$ cat config.mk
export PLATFORM = asap7
export DESIGN_NAME = mux8_bus_arbiter
export DESIGN_NICKNAME = d
export VERILOG_FILES = /design/src/rtl/mux8_bus_arbiter_pkg.sv /design/src/rtl/mux8_bus_arbiter_rr_pick8.sv /design/src/rtl/mux8_bus_arbiter.sv
export SDC_FILE = /design/constraint.sdc
export NUM_CORES = 1
export LEC_CHECK = 0
export BUFFER_PORTS_ARGS = -buffer_cell BUFx2_ASAP7_75t_R
export CORE_MARGIN = 1
export CORE_UTILIZATION = 43
export CORNER = TC
export DETAILED_ROUTE_END_ITERATION = 12
export PLACE_DENSITY = 0.63
export SKIP_LAST_GASP = 1
export SLEW_MARGIN = 20
export SYNTH_ARGS = -nofsm -noshare
export SYNTH_HDL_FRONTEND = slang
export SYNTH_HIERARCHICAL = 1
export SYNTH_MINIMUM_KEEP_SIZE = 0
export SYNTH_SLANG_ARGS = --single-unit
$ cat constraint.sdc
# times in ps, capacitances in fF
create_clock -name clk -period 700 [get_ports clk]
set_input_delay 140 -clock clk [delete_from_list [all_inputs] [get_ports clk]]
set_output_delay 140 -clock clk [all_outputs]
set_load 2 [all_outputs]
$ cat src/rtl/mux8_bus_arbiter_pkg.sv
// Shared definitions for the 8-requester round-robin bus arbiter.
package mux8_bus_arbiter_pkg;

   localparam int unsigned N_REQ       = 8;
   localparam int unsigned SEL_W       = 3;
   localparam int unsigned TIMEOUT_DEF = 16;
   localparam int unsigned CNT_W_DEF   = 8;

   typedef enum logic {
      IDLE = 1'b0,
      OWN  = 1'b1
   } state_t;

endpackage

$ cat src/rtl/mux8_bus_arbiter_rr_pick8.sv
// Combinational round-robin pick: first set request at or after ptr, wrapping.
module rr_pick8
   import mux8_bus_arbiter_pkg::*;
(
   input  logic [N_REQ-1:0] req,
   input  logic [SEL_W-1:0] ptr,
   output logic [SEL_W-1:0] winner,
   output logic             any
);

   logic [N_REQ-1:0] rot;
   logic [SEL_W-1:0] off;

   // Doubled-vector scan: rotate req so req[ptr] lands in bit 0, take the lowest set bit.
   always_comb begin
      rot = N_REQ'({req, req} >> ptr);
      off = '0;
      for (int unsigned i = N_REQ; i > 0; i--) begin
         if (rot[i-1]) off = SEL_W'(i - 1);
      end
      winner = ptr + off;
      any    = |req;
   end

endmodule

$ cat src/rtl/mux8_bus_arbiter.sv
// Round-robin owner arbiter for a shared 32-bit bus built from an 8:1 mux.
// Drives the mux select and a one-hot grant; owners keep the bus for a
// multi-beat tenure until a last beat transfers or they idle past TIMEOUT.
module mux8_bus_arbiter
   import mux8_bus_arbiter_pkg::*;
#(
   parameter int unsigned TIMEOUT = TIMEOUT_DEF,
   parameter int unsigned CNT_W   = CNT_W_DEF
) (
   input  logic             clk,
   input  logic             rst_n,
   input  logic [N_REQ-1:0] req,
   input  logic [N_REQ-1:0] last,
   input  logic             tgt_ready,
   output logic [SEL_W-1:0] s,
   output logic [N_REQ-1:0] gnt,
   output logic             bus_valid,
   output logic [CNT_W-1:0] beat_cnt,
   output logic             timeout_evt
);

   state_t           state, state_nxt;
   logic [SEL_W-1:0] ptr, ptr_nxt, s_nxt, winner;
   logic [N_REQ-1:0] gnt_nxt;
   logic [CNT_W-1:0] beat_nxt, tcnt, tcnt_nxt;
   logic             tevt_nxt, any, xfer;

   rr_pick8 u_pick (
      .req    (req),
      .ptr    (ptr),
      .winner (winner),
      .any    (any)
   );

   // Owner presents a beat whenever it is granted and still requesting.
   always_comb begin
      bus_valid = gnt[s] & req[s];
      xfer      = bus_valid & tgt_ready;
   end

   // Next-state logic: pick in IDLE; in OWN release on last beat, else count idle cycles.
   always_comb begin
      state_nxt = state;
      s_nxt     = s;
      gnt_nxt   = gnt;
      beat_nxt  = beat_cnt;
      tcnt_nxt  = tcnt;
      ptr_nxt   = ptr;
      tevt_nxt  = 1'b0;
      case (state)
         IDLE: begin
            gnt_nxt  = '0;
            beat_nxt = '0;
            tcnt_nxt = '0;
            if (any) begin
               state_nxt = OWN;
               s_nxt     = winner;
               gnt_nxt   = N_REQ'(1) << winner;
            end
         end
         OWN: begin
            if (xfer && (beat_cnt != '1)) beat_nxt = beat_cnt + CNT_W'(1);
            if (xfer && last[s]) begin
               state_nxt = IDLE;
               gnt_nxt   = '0;
               ptr_nxt   = s + SEL_W'(1);
               tcnt_nxt  = '0;
            end else if (!req[s]) begin
               if (tcnt == CNT_W'(TIMEOUT - 1)) begin
                  state_nxt = IDLE;
                  gnt_nxt   = '0;
                  ptr_nxt   = s + SEL_W'(1);
                  tcnt_nxt  = '0;
                  tevt_nxt  = 1'b1;
               end else begin
                  tcnt_nxt = tcnt + CNT_W'(1);
               end
            end else begin
               tcnt_nxt = '0;
            end
         end
      endcase
   end

   // State and output registers; reset clears everything including the priority pointer.
   always_ff @(posedge clk or negedge rst_n) begin
      if (!rst_n) begin
         state       <= IDLE;
         s           <= '0;
         gnt         <= '0;
         beat_cnt    <= '0;
         tcnt        <= '0;
         ptr         <= '0;
         timeout_evt <= 1'b0;
      end else begin
         state       <= state_nxt;
         s           <= s_nxt;
         gnt         <= gnt_nxt;
         beat_cnt    <= beat_nxt;
         tcnt        <= tcnt_nxt;
         ptr         <= ptr_nxt;
         timeout_evt <= tevt_nxt;
      end
   end

endmodule
==> impl_metrics.ini <==
[finish]
post-route-util = 0.506
area_growth_pct = 14.6
fillers = 505
diodes = 0
seqCellArea_um2 = 12.1
final_cell_mix = BUFx2 (45), INVx1 (38), DFFASRHQNx1 (32), TIEHIx1 (32), NAND2x1 (23)
final_common_cell = BUFx2
final_nets = 380
multi_input_area_um2 = 22.5
drive_gt1_frac = 0.368

[grt]
grt_pass1_wl_um = 1200
grt_pass1_vias = 2574
overflow = 0
grt_max_degree = 33
grt_usage = 0.0715

[sta]
clock_skew_ps = 6.11
worst_slack_ps = 150
grt_setup_unrepaired = false
setup-violations-final = 0
fin_crit_ps = 550
fin_crit_sh = 0.786
worst-slew-pin-transition_ps = 226
fmax_mhz = 1820
relSlewSlack = 0.292
final.setup.tns_ps = 0
whs_ps = 56.2
hold_viol_final = 0
drv_slew = 0

[clocking]
cts_repair_resize_count = 0
cts_setup_buffers = 0
clk_pin_slew_ps = 31
cts_root_buffer = BUFx2
hold_buffers = 0
clk_latency_ps = 53
clock_sinks = 32
cts_buffers = 5
cts_max_path_buffers = 2
cts_tree = done
cts-htree-levels = 2

[synth]
yosys.area.top_type_share = 0.320
synth_area_leaders = DFFASRHQNx1 (32%), OA21x2 (5.4%), NAND2x1 (5.3%), AND2x2 (4.8%), AND3x1 (4.6%)
syn_inst = 293
synth_area_um2 = 37.9
syn_area_per_cell_um2 = 0.129
yosysUniqueCellTypes = 37
synth_flop_cell = DFFASRHQNx1
ys_ff_latch = 32
ys_warn_count = 33
synth_top_area_cell = DFFASRHQNx1
ys_async_sr_fraction = 1.00
seq_area_frac_synth = 0.320

[die]
start_util = 0.442
dieWidth_um = 11.4
ioPinCount = 40
die_h_um = 11.4
die_area_um2 = 130
fp-row-count = 34
core_area_um2 = 85.8

[placed_design]
gp_congestion = 0.513
pre_cts_slack_ps = 154
dpl.hpwl_um = 569
portBuffers = 39

[power_and_ir_drop]
finalPower_w = 0.000395
ir_worst_vdd_mv = 2.48
power.density_nw_per_um2 = 9090
p_leak_nw = 30.3

[critical_path]
cp-start-kind = flop
cp.required_ps = 732
ff2ff_path_depth = 13
arrival_ps = 582
crit_path_max_fanout = 28
setup.worst_path.class = reg -> reg
crit_path_end_kind = flop

[min_path]
hp-class = reg -> reg
whs_path_depth = 1

[run_status]
status = finished clean

[routing]
drt-total-wl_um = 710
dr.pass1.iters = 3
post-route-drc-count = 0
initialDrtViolationCount = 66
wire_per_inst_um = 1.66
vias = 2735
viasPerCell = 6.38
antenna_left = 0

[job]
maxCapViolCount = 0
[power breakdown]
group | internal [W] | switching (W) | total, W
logic | 0.000132 | 0.000149 | 0.000281
clock network | 0.0000152 | 0.0000189 | 0.0000340
registers | 0.0000576 | 0.0000223 | 0.0000799
[worst paths after layout]
check                                    from                 endpoint  slack (ps)
max reg2reg                ptr[1]$_DFFE_PN0P_       gnt[3]$_DFFE_PN0P_         150
max                        ptr[1]$_DFFE_PN0P_       gnt[3]$_DFFE_PN0P_         150
min in group asynchronous               rst_n  beat_cnt[1]$_DFFE_PN0P_         104
min reg2reg                gnt[2]$_DFFE_PN0P_       gnt[2]$_DFFE_PN0P_          56
min                        gnt[2]$_DFFE_PN0P_       gnt[2]$_DFFE_PN0P_          56
max in group asynchronous               rst_n        tcnt[2]$_DFF_PN0_         560
[cells by family (layout without fill, tap and decap cells)]
family | Yosys count | count (layout) | share of synthesized area
simple gates | 106 | 106 | 0.262
compound gates | 92 | 92 | 0.283
buf+inv | 51 | 88 | 0.0855
flops | 32 | 32 | 0.320
xor+xnor | 10 | 10 | 0.0427
fa+ha+maj | 1 | 1 | 0.00539
other cells | 1 | 32 | 0.00115
[stage by stage]
step | std cells | cell area [µm²]
4_1_cts | 429 | 43.4
6_report | 429 | 43.4
2_1_floorplan | 324 | 39.2
5_1_grt | 429 | 43.4
3_5_place_dp | 421 | 42.7
3_3_place_gp | 421 | 42.7
[layout make-up]
type,count,area share
Multi-Input combinational cell,209,0.518
Sequential cell,32,0.279
Timing Repair Buffer,40,0.0675
Tap cell,68,0.0457
Inverter,40,0.0410
Tie cell,32,0.0322
Clock buffer,7,0.0148
Clock inverter,1,0.00168
[flip-flops by register name, indices dropped and copies added (netlist names)]
name and flops:
s 3, timeout_evt 1, beat_cnt 8, tcnt 8, ptr 3, state 1
gnt 8
[metal layers]
| layer | share of wire | wire length [µm] | GRT usage |
|---|---|---|---|
| M4 | 0.087 | 62 | 0.0214 |
| M6 | 0 | 0 | 0 |
| M2 | 0.43 | 302 | 0.182 |
| M7 | 0 | 0 | 0 |
| M3 | 0.47 | 331 | 0.132 |
| M5 | 0.021 | 15 | 0.0146 |
[worst max-delay path, cell delays in order (launching register included)]
cell and delay, ps:
DFFASRHQNx1 68, INVx1 87, NAND2x2 50, OA21x2 33, AO22x1 31, NOR2x1 16, OR5x1 47, AO21x1 26
AND3x1 22, FAx1 27, XOR2x2 30, XNOR2x2 36, OR2x2 31, OAI22x1 16
[synthesized netlist by cell type, types with 2 or more instances]
library cell / count
NAND2x1: 23
NAND2x2: 4
AND2x2: 21
XOR2x2: 5
OR2x2: 10
OA21x2: 20
INVx2: 2
AO21x1: 20
OAI22x1: 8
BUFx6f: 3
AOI211x1: 4
NOR3x1: 2
OA22x2: 4
INVx1: 38
DFFASRHQNx1: 32
AOI21x1: 4
AND3x1: 20
BUFx12f: 2
BUFx2: 4
XNOR2x2: 4
OR4x1: 6
OR5x1: 2
OAI21x1: 11
AND4x1: 4
OA211x2: 13
NOR2x1: 7
AO22x1: 5
OR3x1: 6
(Power assumes the default switching activity.)
